### src/rtl/mem_port_arbiter_if.sv
// Bundle of requester-side and backend-side signals for the memory port arbiter.
// The master modport is the arbiter's view. The slave modport is the view of the
// environment, which is the requesters plus the backend.
interface mem_port_arbiter_if;
  logic        i_req;
  logic [31:0] i_addr;
  logic [31:0] i_rdata;
  logic        i_ready;

  logic        d_req;
  logic        d_we;
  logic [31:0] d_addr;
  logic [31:0] d_wdata;
  logic [31:0] d_rdata;
  logic        d_ready;

  logic        m_req;
  logic        m_we;
  logic [31:0] m_addr;
  logic [31:0] m_wdata;
  logic [31:0] m_rdata;
  logic        m_ack;

  logic        busy;

  modport master (
    input  i_req, i_addr, d_req, d_we, d_addr, d_wdata, m_rdata, m_ack,
    output i_rdata, i_ready, d_rdata, d_ready, m_req, m_we, m_addr, m_wdata, busy
  );

  modport slave (
    output i_req, i_addr, d_req, d_we, d_addr, d_wdata, m_rdata, m_ack,
    input  i_rdata, i_ready, d_rdata, d_ready, m_req, m_we, m_addr, m_wdata, busy
  );
endinterface

### src/rtl/mem_port_arbiter.sv
// Two-requester memory port arbiter. An instruction-fetch port and a data port
// share one backend. Data has priority, but only for a bounded streak while a
// fetch is waiting. Every output is a register. The backend sees at most one
// transaction at a time.
module mem_port_arbiter #(
  parameter int unsigned MAX_D_STREAK = 4
) (
  input logic                 clk,
  input logic                 rst,
  mem_port_arbiter_if.master  bus
);

  localparam logic [1:0] IDLE    = 2'd0;
  localparam logic [1:0] SERVE_I = 2'd1;
  localparam logic [1:0] SERVE_D = 2'd2;
  localparam logic [1:0] DONE    = 2'd3;

  localparam logic [2:0] STREAK_MAX = 3'(MAX_D_STREAK);

  logic [1:0] state;
  logic [2:0] streak;
  logic       grant_data;

  // Data wins unless a fetch is waiting and data has used up its streak
  always_comb begin
    grant_data = bus.d_req && (!bus.i_req || (streak < STREAK_MAX));
  end

  // Arbitration FSM with registered backend request, completion pulses and read data
  always_ff @(posedge clk or negedge rst) begin
    if (!rst) begin
      state       <= IDLE;
      streak      <= 3'd0;
      bus.m_req   <= 1'b0;
      bus.m_we    <= 1'b0;
      bus.m_addr  <= 32'd0;
      bus.m_wdata <= 32'd0;
      bus.i_rdata <= 32'd0;
      bus.d_rdata <= 32'd0;
      bus.i_ready <= 1'b0;
      bus.d_ready <= 1'b0;
      bus.busy    <= 1'b0;
    end else begin
      case (state)
        IDLE: begin
          if (grant_data) begin
            state       <= SERVE_D;
            bus.m_req   <= 1'b1;
            bus.m_we    <= bus.d_we;
            bus.m_addr  <= bus.d_addr;
            bus.m_wdata <= bus.d_wdata;
            bus.busy    <= 1'b1;
            streak      <= bus.i_req ? streak + 3'd1 : 3'd0;
          end else if (bus.i_req) begin
            state      <= SERVE_I;
            bus.m_req  <= 1'b1;
            bus.m_we   <= 1'b0;
            bus.m_addr <= bus.i_addr;
            bus.busy   <= 1'b1;
            streak     <= 3'd0;
          end
        end
        SERVE_I: begin
          if (bus.m_ack) begin
            state       <= DONE;
            bus.m_req   <= 1'b0;
            bus.i_rdata <= bus.m_rdata;
            bus.i_ready <= 1'b1;
          end
        end
        SERVE_D: begin
          if (bus.m_ack) begin
            state       <= DONE;
            bus.m_req   <= 1'b0;
            bus.d_ready <= 1'b1;
            if (!bus.m_we) begin
              bus.d_rdata <= bus.m_rdata;
            end
          end
        end
        DONE: begin
          state       <= IDLE;
          bus.i_ready <= 1'b0;
          bus.d_ready <= 1'b0;
          bus.busy    <= 1'b0;
        end
        default: begin
          state <= IDLE;
        end
      endcase
    end
  end

endmodule

### src/flat_wrapper.sv
// flat-port wrapper written by rule: the top's interface ports become plain ports
module mem_port_arbiter_flat 
#(
  parameter int unsigned MAX_D_STREAK = 4
)
  (clk, rst, bus_i_req, bus_i_addr, bus_d_req, bus_d_we, bus_d_addr, bus_d_wdata, bus_m_rdata, bus_m_ack, bus_i_rdata, bus_i_ready, bus_d_rdata, bus_d_ready, bus_m_req, bus_m_we, bus_m_addr, bus_m_wdata, bus_busy);
  mem_port_arbiter_if bus_i ();
  input logic clk;
  input logic rst;
  input wire logic [$bits(bus_i.i_req)-1:0] bus_i_req;
  input wire logic [$bits(bus_i.i_addr)-1:0] bus_i_addr;
  input wire logic [$bits(bus_i.d_req)-1:0] bus_d_req;
  input wire logic [$bits(bus_i.d_we)-1:0] bus_d_we;
  input wire logic [$bits(bus_i.d_addr)-1:0] bus_d_addr;
  input wire logic [$bits(bus_i.d_wdata)-1:0] bus_d_wdata;
  input wire logic [$bits(bus_i.m_rdata)-1:0] bus_m_rdata;
  input wire logic [$bits(bus_i.m_ack)-1:0] bus_m_ack;
  output wire logic [$bits(bus_i.i_rdata)-1:0] bus_i_rdata;
  output wire logic [$bits(bus_i.i_ready)-1:0] bus_i_ready;
  output wire logic [$bits(bus_i.d_rdata)-1:0] bus_d_rdata;
  output wire logic [$bits(bus_i.d_ready)-1:0] bus_d_ready;
  output wire logic [$bits(bus_i.m_req)-1:0] bus_m_req;
  output wire logic [$bits(bus_i.m_we)-1:0] bus_m_we;
  output wire logic [$bits(bus_i.m_addr)-1:0] bus_m_addr;
  output wire logic [$bits(bus_i.m_wdata)-1:0] bus_m_wdata;
  output wire logic [$bits(bus_i.busy)-1:0] bus_busy;
  assign bus_i.i_req = bus_i_req;
  assign bus_i.i_addr = bus_i_addr;
  assign bus_i.d_req = bus_d_req;
  assign bus_i.d_we = bus_d_we;
  assign bus_i.d_addr = bus_d_addr;
  assign bus_i.d_wdata = bus_d_wdata;
  assign bus_i.m_rdata = bus_m_rdata;
  assign bus_i.m_ack = bus_m_ack;
  assign bus_i_rdata = bus_i.i_rdata;
  assign bus_i_ready = bus_i.i_ready;
  assign bus_d_rdata = bus_i.d_rdata;
  assign bus_d_ready = bus_i.d_ready;
  assign bus_m_req = bus_i.m_req;
  assign bus_m_we = bus_i.m_we;
  assign bus_m_addr = bus_i.m_addr;
  assign bus_m_wdata = bus_i.m_wdata;
  assign bus_busy = bus_i.busy;
  mem_port_arbiter #(.MAX_D_STREAK(MAX_D_STREAK)) u_core (.clk(clk), .rst(rst), .bus(bus_i));
endmodule
### config.mk
export PLATFORM = ihp-sg13g2
export DESIGN_NAME = mem_port_arbiter_flat
export DESIGN_NICKNAME = d
export VERILOG_FILES = /design/src/rtl/mem_port_arbiter_if.sv /design/src/rtl/mem_port_arbiter.sv /design/src/flat_wrapper.sv
export SDC_FILE = /design/constraint.sdc
export NUM_CORES = 1
export LEC_CHECK = 0
export ABC_CLOCK_PERIOD_IN_PS = 1100
export BUFFER_PORTS_ARGS = -buffer_cell sg13g2_buf_2
export CORE_MARGIN = 25
export CORE_UTILIZATION = 40
export CTS_CLUSTER_DIAMETER = 60
export DETAILED_ROUTE_END_ITERATION = 8
export PLACE_DENSITY = 0.72
export SLEW_MARGIN = 20
export SYNTH_ARGS = -nofsm -noshare
export SYNTH_HDL_FRONTEND = slang
export SYNTH_SLANG_ARGS = --single-unit
### constraint.sdc
create_clock -name clk -period 1.1 [get_ports clk]
set_input_delay 0.11 -clock clk [delete_from_list [all_inputs] [get_ports clk]]
set_output_delay 0.11 -clock clk [all_outputs]
set_load 0.005 [all_outputs]
==> impl_summary.md, run 1 <==
Timing
The final setup violation count is 4. The worst max-slew margin expressed relative to the limit is 89.9%. The clock arrives with roughly 0.016 ns of skew. The routed design could run at a clock period as short as 1.11 ns. Hold is met by approximately 0.068 ns. The share of the clock period used by the worst path after layout is 101%.

At the pin with the least slew margin, the transition time is 0.254 ns. Static timing analysis puts the maximum clock frequency at roughly 0.90 GHz. The max-fanout violation count came to 1.

The total count of hold-check failures in the final report was 0. The number of pins exceeding their max-slew limit in the final report is 0. The setup slack of the critical path after layout is -0.00641 ns.

Setup repair after global routing could not meet its margin everywhere.

Detailed routing
After detailed routing, the number of vias per cell comes to approximately 6. The total via count in the routed design is about 5500. After detailed routing, the total wire length is 32800 um. After detailed routing, the average wire length per cell comes to approximately 35 um. The number of iterations in the first detailed-routing pass is 5. The number of nets with antenna violations after detailed routing is 0. After the first detailed-routing iteration, the DRC count stood at between 300 and 400. For this run, design rule violations remaining after detail routing come to 0.

Final layout
The finished layout holds about 940 standard cells, fillers aside. Of the cells placed in the final design, the portion with a size suffix greater than 1 is 38.2%. Compared with the post-synthesis result, the final layout area differs by 65.2%.

The number of antenna diodes in the final layout is 0. The net total in the final layout is around 1100.

Setup path
For flop-to-flop paths, the worst setup slack is -0.006 ns. The worst setup path is captured at a register. In this run the worst path has a maximum fanout of 8.

The data required time of the worst path is roughly 1.4 ns. Data on the critical path arrives at its endpoint at around 1.4 ns. The element type at the critical path start is a register.

By startpoint and endpoint, the worst setup path is classified as register to register.

Synthesis
The post-synthesis cell count is approximately 430. The cell area after synthesis is ~10000 sq um. The yosys synthesis warning count is 1.

The count of unique library cells instantiated by Yosys is 24. Synthesis produced a netlist with a net count of around 560. The part of the Yosys area used for sequential elements is roughly 66%. A synthesized cell averages between 20 and 25 sq um. The flop and latch count out of synthesis is 138.

Die
The well tap count is 0. The number of primary I/O pins is 267. The horizontal extent of the die is 210 um. The floorplan has 41 rows. The initial utilization of the core area, before any placement, comes to about two fifths. The die covers about 44000 sq um. The region available for standard cell placement spans 24700 sq um. The overall die height is between 200 and 250 um.

Global route
Entering global routing, the biggest net connects 17 pins. The overflow left after global routing is 0. The initial antenna violation count came to 0. Across every metal layer, demand over resource in global routing totals under 10%.

The first global-routing pass estimated between 40000 and 50000 um of wire. The via count of the first global-routing pass is between 5000 and 6000.

Flow run
Max-cap violations in this run came to 0.

Clock network
The cell at the root of the clock tree is sg13g2_buf_8. The clock edge transition at the registers on the reported setup and hold paths is around 0.02 ns. The TritonCTS buffer count is 49. The clock sink total is between 100 and 150.

The clock latency reported for the late side of the worst-skew pair is about 0.37 ns. The H-tree depth reported by CTS is 5. The clock passes through at most 3 buffers. The clock tree from TritonCTS is built.

Power and ir drop
The power consumption is 23.3 mW. The maximum vdd drop is ~0.016 V. The static leakage is 686 nW. The power density over cell area is roughly 1400 nW/um^2.

Placement
Input and output buffers added on the ports amount to ~270. The placed wire-length estimate is roughly 22000 um. The worst setup slack after placement is ~0.026 ns.

The congestion estimate from routability-driven global placement came to between 0.5 and 0.6. The number of instances in the placed design is between 700 and 800.

Outcome
The checks that failed: fanout limit, setup timing. The run finished, with violations left.

Worst hold path
The min-delay analysis places its worst path in the category input pin to register.
synth_stat cells:
cell type        instances  area [sq um]
sg13g2_a21o_1            1          12.7
sg13g2_and2_1            2          18.1
sg13g2_nand3_1           1          9.07
sg13g2_nor2b_1           1          9.07
sg13g2_buf_4             3          43.5
sg13g2_dfrbpq_1        138          6760
sg13g2_o21ai_1           4          36.3
sg13g2_buf_1            13          94.3
sg13g2_inv_1            35           191
sg13g2_nor4_1            1          10.9
sg13g2_buf_8             3          70.8
sg13g2_a22oi_1          33           358
sg13g2_mux2_2            2          39.9
sg13g2_nand3b_1          1          12.7
sg13g2_or3_2             1          14.5
sg13g2_nor2b_2           1          12.7
sg13g2_buf_16            1          45.4
sg13g2_or2_1             1          9.07
sg13g2_nor2_2            3          32.7
sg13g2_mux2_1           95          1720
sg13g2_nand2_2           2          21.8
sg13g2_buf_2             5          45.4
sg13g2_nand2_1          45           327
sg13g2_a21oi_1          36           327
worst max-delay path, cell delays in order (launching register included):
cell and delay (ns):
sg13g2_dfrbpq_1 0.22, sg13g2_nor2_2 0.13, sg13g2_buf_1 0.13, sg13g2_nand2_2 0.19, sg13g2_buf_4 0.17, sg13g2_mux2_1 0.15
through the flow:
stage / area (sq um) / utilization [%] / setup TNS, ns
3_5_place_dp: 13100 / 53.1 / 0
6_report: 16900 / 68.4 / -0.0118
2_1_floorplan: 10200 / - / 0
5_1_grt: 16900 / 68.4 / -0.267
3_3_place_gp: 13100 / 53.0 / 0
4_1_cts: 16800 / 68.1 / 0
final timing paths:
path                                 start                endpoint  cells after the start
min in group asynchronous              rst   u_core.bus.m_wdata[8]                      2
max in group asynchronous              rst        u_core.streak[2]                      4
setup / recovery           u_core.state[0]  u_core.bus.m_wdata[23]                      5
setup reg to reg           u_core.state[0]  u_core.bus.m_wdata[23]                      5
hold / removal                   bus_d_req        u_core.streak[0]                      4
hold reg to reg            u_core.bus.busy         u_core.bus.busy                      2
report_power, final:
group,internal [mW],switching [mW],total (mW)
Clock,4.33,1.80,6.14
Combinational,3.46,2.47,5.93
Sequential,10.2,0.994,11.2
registers in the layout, summed over array words and instances, names as in the netlist, 2 cells and up:
signal / cells
u_core.bus.i_rdata: 32
u_core.bus.d_rdata: 32
u_core.bus.m_addr: 32
u_core.state: 2
u_core.streak: 3
u_core.bus.m_wdata: 32
routing by layer:
| metal | share of wire [%] | global-route usage (%) | wire length, um | up-vias |
|---|---|---|---|---|
| Metal4 | 5.7 | 0.851 | 1860 | 2 |
| Metal1 | - | - | - | 2615 |
| Metal3 | 42 | 14.5 | 13800 | 233 |
| Metal5 | 0.027 | 0 | 9 | - |
| Metal2 | 52 | 24.2 | 17200 | 2644 |
logic make-up (layout without fill, tap and decap cells):
logic type	Yosys count	in the layout	synth area share, %
buffers and inverters	60	570	4.79
multiplexers	97	97	17.2
AND/OR/NAND/NOR	59	59	4.67
AO/OA/AOI/OAI	74	74	7.17
flip-flops	138	138	66.1
repair_timing:
item | in CTS | in global routing
hold buffers | 132 | 0
resized for setup | 0 | 11
setup endpoints to repair | 0 | 50
hold endpoints to repair | 133 | 0
setup buffers | 0 | 4
layout by cell type, fill, tap and decap left out:
cell,n
sg13g2_dfrbpq_2,1
sg13g2_buf_4,5
sg13g2_buf_1,46
sg13g2_nor2b_2,1
sg13g2_inv_1,45
sg13g2_nor4_1,1
sg13g2_buf_16,17
sg13g2_nand3_1,1
sg13g2_a22oi_1,33
sg13g2_nand3b_1,1
sg13g2_mux2_1,95
sg13g2_or2_1,1
sg13g2_nor2_2,3
sg13g2_a21o_1,1
sg13g2_and2_1,2
sg13g2_buf_2,282
sg13g2_nand2_1,44
sg13g2_dfrbpq_1,137
sg13g2_dlygate4sd3_1,132
sg13g2_o21ai_1,4
sg13g2_or3_2,1
sg13g2_nor2b_1,1
sg13g2_buf_8,43
sg13g2_mux2_2,2
sg13g2_a21oi_1,36
sg13g2_nand2_2,3
final cells by class:
| type | count | area (sq um) |
|---|---|---|
| inverters | 35 | 191 |
| clock inverters | 10 | 54.4 |
| fillers | 1001 | 7810 |
| clock buffers | 49 | 1500 |
| multi-input cells | 230 | 2980 |
| repair buffers | 476 | 5400 |
| flip-flops and latches | 138 | 6760 |
No activity file was read; power rests on OpenSTA's default activity.
==> run 2: changes to the inputs <==
--- a/config.mk
+++ b/config.mk
@@ -5,13 +5,14 @@
 export SDC_FILE = /design/constraint.sdc
 export NUM_CORES = 1
 export LEC_CHECK = 0
+export ABC_AREA = 1
 export ABC_CLOCK_PERIOD_IN_PS = 1100
 export BUFFER_PORTS_ARGS = -buffer_cell sg13g2_buf_2
 export CORE_MARGIN = 25
 export CORE_UTILIZATION = 40
 export CTS_CLUSTER_DIAMETER = 60
 export DETAILED_ROUTE_END_ITERATION = 8
-export PLACE_DENSITY = 0.72
+export PLACE_DENSITY = 0.71
 export SLEW_MARGIN = 20
 export SYNTH_ARGS = -nofsm -noshare
 export SYNTH_HDL_FRONTEND = slang
==> run 2 against run 1 <==
  * The run ends with fanout limit unresolved
  * Worst hold slack got worse by 0.044 ns
  * Count of clock-buffer cells in the layout unchanged
  * Sequential power about the same
  * Critical path depth increased by 1
  * Total power decreased by 3.2%
  * Setup slack improved by 0.097 ns
  * Synthesized cell count increased by 43%
  * Sequential share of layout area decreased by 1.1 points
  * Critical endpoint is now u_core.bus.m_addr[8]
  * Largest cell class unchanged
  * Highest routed layer is now Metal4
==> impl_summary.md, run 2 <==
Synthesis
The flop and latch count out of synthesis came to 138 (unchanged). The count of unique library cells instantiated by Yosys is 17 (-29%). The post-synthesis cell count was 612 (+43%). The dominant synthesized flop cell is sg13g2_dfrbpq_1.

By area the synthesized netlist is led by sg13g2_dfrbpq_1 (62%), sg13g2_nand2_1 (8.8%), sg13g2_o21ai_1 (8.1%). The number of nets in the synthesized netlist is 746 (+33%). The part of the Yosys area used for sequential elements is 62.0% (-4.2 points).

By count the netlist is led by sg13g2_dfrbpq_1 (138), sg13g2_nand2_1 (133), sg13g2_o21ai_1 (98). Of all cell types, the one taking the most synthesized area is sg13g2_dfrbpq_1. The mean area per synthesized cell is 17.8 sq um (-25%).

The cell area after synthesis was 10900 sq um (+6.7%). The yosys synthesis warning count is 1 (unchanged). The most common cell in the synthesized netlist is sg13g2_dfrbpq_1.

The top-area cell type share of the netlist area came to 62.0% (-4.2 points).

Timing
Setup repair after global routing left no endpoint under its margin. The worst setup skew after layout is 0.00618 ns (-0.0102 ns). The timing-limited maximum frequency came to 0.990 GHz (+9.6%). The max-fanout violation count is 1 (unchanged). The slew at the pin closest to its max-slew limit came to 0.246 ns (-0.00801 ns). The worst max-slew margin expressed relative to the limit was 90.2% (+0.32 points). The clock period minus final worst setup slack is 1.01 ns (-0.0965 ns).

The number of pins exceeding their max-slew limit in the final report came to 0 (unchanged). The final setup TNS is 0 ns (+0.0118 ns). The final setup violation count is 0 (-4). The share of the clock period used by the worst path after layout was 91.8% (-8.8 points). The total count of hold-check failures in the final report is 0 (unchanged).

Power and ir drop
The power density over cell area is 1300 nW/um^2 (-5.8%). The maximum vdd drop was 0.00958 V (-42%). The static leakage is 780 nW (+14%).

Detailed routing
The via count normalized by instance count came to 5.46 (-6.7%). The average wire per standard cell is 29.8 um (-15%). The total via count in the routed design is 6113 (+11%). The post-detailed-routing wire length is 33300 um (+1.7%).

The number of iterations in the first detailed-routing pass was 5 (unchanged). The number of nets with antenna violations after detailed routing came to 0 (unchanged). The number of DRC violations after detailed routing is 0 (unchanged). The starting DRC count in detailed routing is 399 (+25%).

Setup path
The worst setup path is of the register to register kind. The data arrival time of the critical path is 1.24 ns (-0.12 ns). The maximum fanout count along the critical path is 8 (unchanged). The worst register-to-register path begins at u_core.state[1]. The number of cells traversed by the worst register-to-register path came to 6 (+1). The launch point of the critical path is u_core.state[1]. The endpoint identified for the worst register-to-register timing path is u_core.bus.m_addr[8]. The last element of the critical path is u_core.bus.m_addr[8]. The minimum setup slack among reg-to-reg paths came to 0.09 ns (+0.10 ns). The data required time of the worst path is 1.33 ns (-0.02 ns). The element type at the critical path start is a register. STA classifies the critical path endpoint as a register.

Clock network
The clock latency reported for the late side of the worst-skew pair came to 0.37 ns (about the same). Clock tree synthesis selected as its root buffer the cell sg13g2_buf_8. The TritonCTS buffer count was 49 (unchanged). The clock edge transition at the registers on the reported setup and hold paths was 0.02 ns (about the same). The clock sink total came to 138 (unchanged). The H-tree depth reported by CTS came to 5 (unchanged). TritonCTS built the clock tree. The deepest clock path buffer count is 3 (unchanged).

Global route
The initial antenna violation count is 0 (unchanged). The overall fraction of global-route tracks in use is 9.39% (-0.23 points). The via count of the first global-routing pass is 6204 (+8.0%). The largest net degree at the start of global routing is 17 (unchanged). The fraction of Metal4 tracks used by global routing is 0.401% (-0.45 points).

The first-pass GRT wire length is 47600 um (+0.72%). The overflow left after global routing is 0 (unchanged). In this run the most used layer during global routing was Metal2. The Metal2 demand-to-capacity share in global routing is 23.9% (-0.37 points). The Metal3 usage in global routing is 14.3% (-0.15 points).

Placement
The placed wire-length estimate is 22800 um (+5.0%). The quantity of I/O buffers inserted on ports came to 266 (unchanged). The final weighted congestion in routability-driven placement is 0.584 (-2.5%). The placed cell area came to 13600 sq um (+3.9%).

Die
The number of placement rows is 43 (+4.9%). The horizontal extent of the die is 215 um (+2.5%). The well tap count is 0 (unchanged). The overall die height is 215 um (+2.5%). The overall die area is 46300 sq um (+5.1%). The number of primary I/O pins was 267 (unchanged). The initial core utilization came to 40.8% (-0.63 points).

The total core area came to 26800 sq um (+8.4%).

Final layout
The diode insertion count for antenna repair is 0 (unchanged). The footprint of the multi-input gates is 3140 sq um (+5.5%). In the layout the commonest cells are sg13g2_buf_2 (286), sg13g2_dfrbpq_1 (136), sg13g2_nand2_1 (132).

The layout-stage area growth over the synthesis result is 59.1%. The area occupied by registers came to 6760 sq um (about the same). The layout cell share with drive strength beyond 1 is 36.0% (-2.2 points). The most frequent standard cell in the layout excluding fill and tap cells is sg13g2_buf_2. The net total in the final layout came to 1245 (+17%). The final non-filler cell area is 17400 sq um (+2.7%).

The number of fillers in the final layout came to 1180 (+18%).

Outcome
The flow ran to the end, but the final reports show violations. The final reports fail on fanout limit.

Flow run
The number of max-cap violations is 0 (unchanged).

Worst hold path
The tightest min-delay check is of the input pin to register type.
## run 2: cell count changes after synthesis, moves of 5 or more
cell and delta:
sg13g2_a21oi_1 +6, sg13g2_a21oi_2 +26, sg13g2_a22oi_1 -33, sg13g2_buf_1 -13, sg13g2_buf_2 +11, sg13g2_buf_4 +5
sg13g2_buf_8 +11, sg13g2_inv_1 +37, sg13g2_mux2_1 -95, sg13g2_nand2_1 +88, sg13g2_nand2_2 +11, sg13g2_nor2_1 +35
sg13g2_o21ai_1 +94
## run 2: worst min-delay path by stage
stage                             startpoint               endpoint  slack [ns]  cells after the start
after floorplan               bus_d_wdata[0]  u_core.bus.m_wdata[0]        0.20                      2
after global placement        bus_d_wdata[6]  u_core.bus.m_wdata[6]        0.27                      3
after detailed placement  u_core.bus.d_ready     u_core.bus.d_ready        0.28                      2
after CTS                          bus_d_req       u_core.streak[2]       0.003                      5
after global routing               bus_d_req       u_core.streak[2]        0.03                      5
final                              bus_i_req       u_core.streak[1]        0.02                      5
## run 2: cell families (layout without fill, tap and decap cells)
kind of cell | Yosys count | in the layout | synth area share [%]
flops | 138 | 138 | 62.0
compound gates | 167 | 167 | 15.2
buf+inv | 114 | 621 | 9.28
simple gates | 193 | 193 | 13.6
## run 2: stage by stage
step | setup WS (ns) | total power [mW] | util, % | std cells | hold WS, ns
2_1_floorplan | 0.291 | 13.2 | - | 612 | 0.203
3_3_place_gp | 0.0683 | 15.8 | 50.9 | 926 | 0.273
3_5_place_dp | 0.0493 | 16.0 | 50.9 | 927 | 0.277
4_1_cts | 0.0404 | 22.5 | 64.6 | 1116 | 0.00259
5_1_grt | 0.00484 | 23.6 | 64.9 | 1119 | 0.0256
6_report | 0.0901 | 22.5 | 64.9 | 1119 | 0.0242
## run 2: metal layers
layer   vias to the layer above  routed length (um)
Metal1                     3066                   -
Metal2                     2855               17600
Metal3                      192               14400
Metal4                        0                1320
Metal5                        -                   0
## run 2: repair_timing
action                                 CTS  global route
resized for setup                        0            13
hold buffers                           130             1
endpoints found under the hold margin  133             2
setup buffers                            0             2
setup endpoints to repair                0            38
## run 2: critical path, cell delays in order, from the launching register on
cell and delay, ns:
sg13g2_dfrbpq_2 0.21, sg13g2_nor2_2 0.10, sg13g2_nand2_2 0.12, sg13g2_inv_2 0.11, sg13g2_buf_2 0.16, sg13g2_nor2_1 0.06
sg13g2_a21oi_1 0.11
## run 2: cell type report
cell class	instances	share of cell area [%]
clock buffer	49	8.67
clock inverter	10	0.314
inverter	76	2.43
multi-input combinational	360	18.1
sequential	138	39.0
timing repair buffer	486	31.5
## run 2: power breakdown
group          switching [mW]  internal, mW
clock                    1.82          4.33
sequential              0.824          10.0
combinational            2.82          2.68
total                    5.47          17.1
==> run 3: changes to the inputs <==
--- a/config.mk
+++ b/config.mk
@@ -13,6 +13,7 @@
 export CTS_CLUSTER_DIAMETER = 60
 export DETAILED_ROUTE_END_ITERATION = 8
 export PLACE_DENSITY = 0.71
+export REMOVE_ABC_BUFFERS = 1
 export SLEW_MARGIN = 20
 export SYNTH_ARGS = -nofsm -noshare
 export SYNTH_HDL_FRONTEND = slang
==> run 3 against run 2 <==
  * The flow still finishes with violations (fanout limit)
  * Cell count is 0.63% higher
  * Core utilization decreased by 0.12 points
  * First-iteration DRC count is 17% lower
  * Non-clock buffer count increased by 7
  * Critical path depth is the same
  * Die area stayed put
  * Flip-flop and latch count unchanged
  * Routed wire length up 0.82%
  * Worst hold slack got worse by 0.0013 ns
  * Largest cell class unchanged
==> impl_summary.md, run 3 (synthesis gave the netlist of run 2 again) <==
Outcome
The run finished, with violations left. The checks that failed: fanout limit.

Placement
The worst setup slack after placement came to -0.0739 ns (-0.123 ns). The quantity of I/O buffers inserted on ports is 266 (unchanged). The number of instances in the placed design is 936 (+0.97%). The placed wire-length estimate is 23000 um (+0.81%). The placed cell area came to 13600 sq um (-0.19%). The final weighted congestion in routability-driven placement was 0.592 (+1.4%).

Power and ir drop
The register share of total power is 48.4% (+0.2 points). The static leakage is 773 nW (-0.84%). The cell-internal power is 17.0 mW (-0.45%).

The net switching power was 5.51 mW (+0.91%). The proportion of power drawn by combinational gates is 24.1% (-0.3 points). The share of total power in the clock network is 27.4% (about the same). The switching part of the total power is 24.5% (+0.25 points). The power density over cell area is 1300 nW/um^2 (about the same). The maximum vdd drop is 0.0135 V (+41%). The power consumption is 22.5 mW (-0.12%).

Clock network
The clock edge transition at the registers on the reported setup and hold paths is 0.03 ns (about the same). The clock tree from TritonCTS is built. The TritonCTS buffer count was 49 (unchanged). The H-tree depth reported by CTS is 5 (unchanged). The cell sitting at the root of the clock tree is a sg13g2_buf_8. The clock sink total is 138 (unchanged). The clock latency reported for the late side of the worst-skew pair was 0.37 ns (about the same). The deepest clock path buffer count was 3 (unchanged).

Final layout
The diode insertion count for antenna repair was 0 (unchanged). The layout cell share with drive strength beyond 1 is 36.1% (+0.043 points). The utilization after layout is 64.7% (-0.12 points). The final cell count without fillers was 1126 (+0.63%). The net total in the final layout is 1252 (+0.56%). From synthesis to final layout, the design area changed by 58.8%. The most frequent standard cell in the layout excluding fill and tap cells is sg13g2_buf_2.

Leaving out fill and tap cells, the most frequent cells in the layout are sg13g2_buf_2 (296), sg13g2_dfrbpq_1 (138), sg13g2_nand2_1 (133). The final non-filler cell area is 17300 sq um (-0.18%).

Detailed routing
The Metal4 routed wirelength was 1220 um (-7.5%). The Metal3 wirelength from detailed routing came to 14700 um (+2.2%). The number of nets with antenna violations after detailed routing was 0 (unchanged).

The total via count in the routed design is 6154 (+0.67%). The via count normalized by instance count is 5.47 (about the same). The number of iterations in the first detailed-routing pass is 4 (-1). The post-detailed-routing wire length was 33600 um (+0.82%). The Metal2 wire length came to 17700 um (+0.30%).

The number of DRC violations after detailed routing is 0 (unchanged). The starting DRC count in detailed routing was 333 (-17%). The average wire per standard cell came to 29.9 um (+0.19%).

Global route
The first-pass GRT wire length is 48400 um (+1.6%). The overall fraction of global-route tracks in use is 9.43% (+0.046 points). The initial antenna violation count is 0 (unchanged). The largest net degree at the start of global routing was 17 (unchanged). The overflow left after global routing is 0 (unchanged). The via count of the first global-routing pass is 6320 (+1.9%).

Setup path
The data required time of the worst path is 1.34 ns (about the same). The data arrival time of the critical path was 1.27 ns (+0.03 ns). STA classifies the critical path startpoint as a register. The kind of capture point of the worst setup path is a register.

The maximum fanout count along the critical path is 8 (unchanged). The critical path is of the register to register type.

Timing
The final setup TNS came to 0 ns (unchanged). The slew at the pin closest to its max-slew limit was 0.239 ns (-0.00692 ns). The worst max-slew margin expressed relative to the limit is 90.5% (+0.28 points).

The final setup violation count is 0 (unchanged). The worst setup skew after layout was 0.00714 ns (+0.000959 ns). The number of pins exceeding their max-slew limit in the final report is 0 (unchanged).

Setup repair after global routing left no endpoint under its margin. The total count of hold-check failures in the final report was 0 (unchanged). The max-fanout violation count is 1 (unchanged). The setup slack of the critical path after layout is 0.0706 ns (-0.0196 ns). The hold slack was 0.0228 ns (-0.00132 ns). The share of the clock period used by the worst path after layout is 93.6% (+1.8 points). The timing-limited maximum frequency came to 0.971 GHz (-1.9%).

The clock period minus final worst setup slack is 1.03 ns (+0.0196 ns).

Die
The horizontal extent of the die is 215 um (unchanged). The number of primary I/O pins is 267 (unchanged). The total core area is 26800 sq um (unchanged).

The initial core utilization is 40.8% (unchanged). The overall die height is 215 um (unchanged). The overall die area is 46300 sq um (unchanged).

The number of placement rows was 43 (unchanged). The well tap count is 0 (unchanged).

Flow run
The number of max-cap violations is 0 (unchanged).

Worst hold path
The path type of the worst min-delay path is input pin to register.
-- run 3: cell types whose count changed in the layout (fill, tap and decap cells not counted), moves of 2 or more --
cell / delta
sg13g2_buf_8: -6
sg13g2_buf_2: +10
sg13g2_buf_1: +2
sg13g2_dfrbpq_2: -2
sg13g2_dfrbpq_1: +2
sg13g2_buf_4: +2
-- run 3: worst max-delay path, stage by stage (launching register included) --
cell             delay [ns]
sg13g2_dfrbpq_1        0.22
sg13g2_nor2_2          0.12
sg13g2_nand2_2         0.09
sg13g2_buf_2           0.12
sg13g2_buf_2           0.15
sg13g2_a21oi_1         0.12
sg13g2_a21oi_1         0.08
-- run 3: path summary, 6_finish.rpt --
path,startpoint,slack (ns),cells after the start,endpoint
hold reg to reg,u_core.bus.d_rdata[24],0.28,2,u_core.bus.d_rdata[24]
hold / removal,bus_i_req,0.02,5,u_core.streak[1]
min in group asynchronous,rst,0.12,2,u_core.bus.m_addr[17]
setup / recovery,u_core.state[1],0.07,6,u_core.bus.m_addr[1]
max in group asynchronous,rst,0.62,3,u_core.bus.m_wdata[25]
setup reg to reg,u_core.state[1],0.07,6,u_core.bus.m_addr[1]
-- run 3: layout make-up --
class                   instances  area [sq um]
clock inverters                10          54.4
fillers                      1217          9430
inverters                      76           421
flip-flops and latches        138          6760
multi-input cells             360          3140
repair buffers                493          5450
clock buffers                  49          1500
-- run 3: timing repair --
action                     4_1_cts  5_1_grt
setup endpoints to repair       25       32
setup buffers                    0        1
hold endpoints to repair       131        0
gates resized for setup          2       10
hold buffers                   130        0
-- run 3: metal layers --
metal	GRT usage [%]	vias up	share of wire, %
Metal2	24.1	2857	53
Metal1	-	3101	-
Metal5	0	-	0.0059
Metal4	0.372	2	3.6
Metal3	14.4	194	44
-- run 3: power by group through the flow --
| stage | combinational (mW) | clock, mW | sequential (mW) |
|---|---|---|---|
| floorplan | 1.99 | 0 | 10.8 |
| global placement | 4.93 | 0 | 10.8 |
| detailed placement | 5.02 | 0 | 10.9 |
| CTS | 5.32 | 6.20 | 10.9 |
| global route | 6.01 | 6.47 | 11.1 |
| finish | 5.43 | 6.17 | 10.9 |
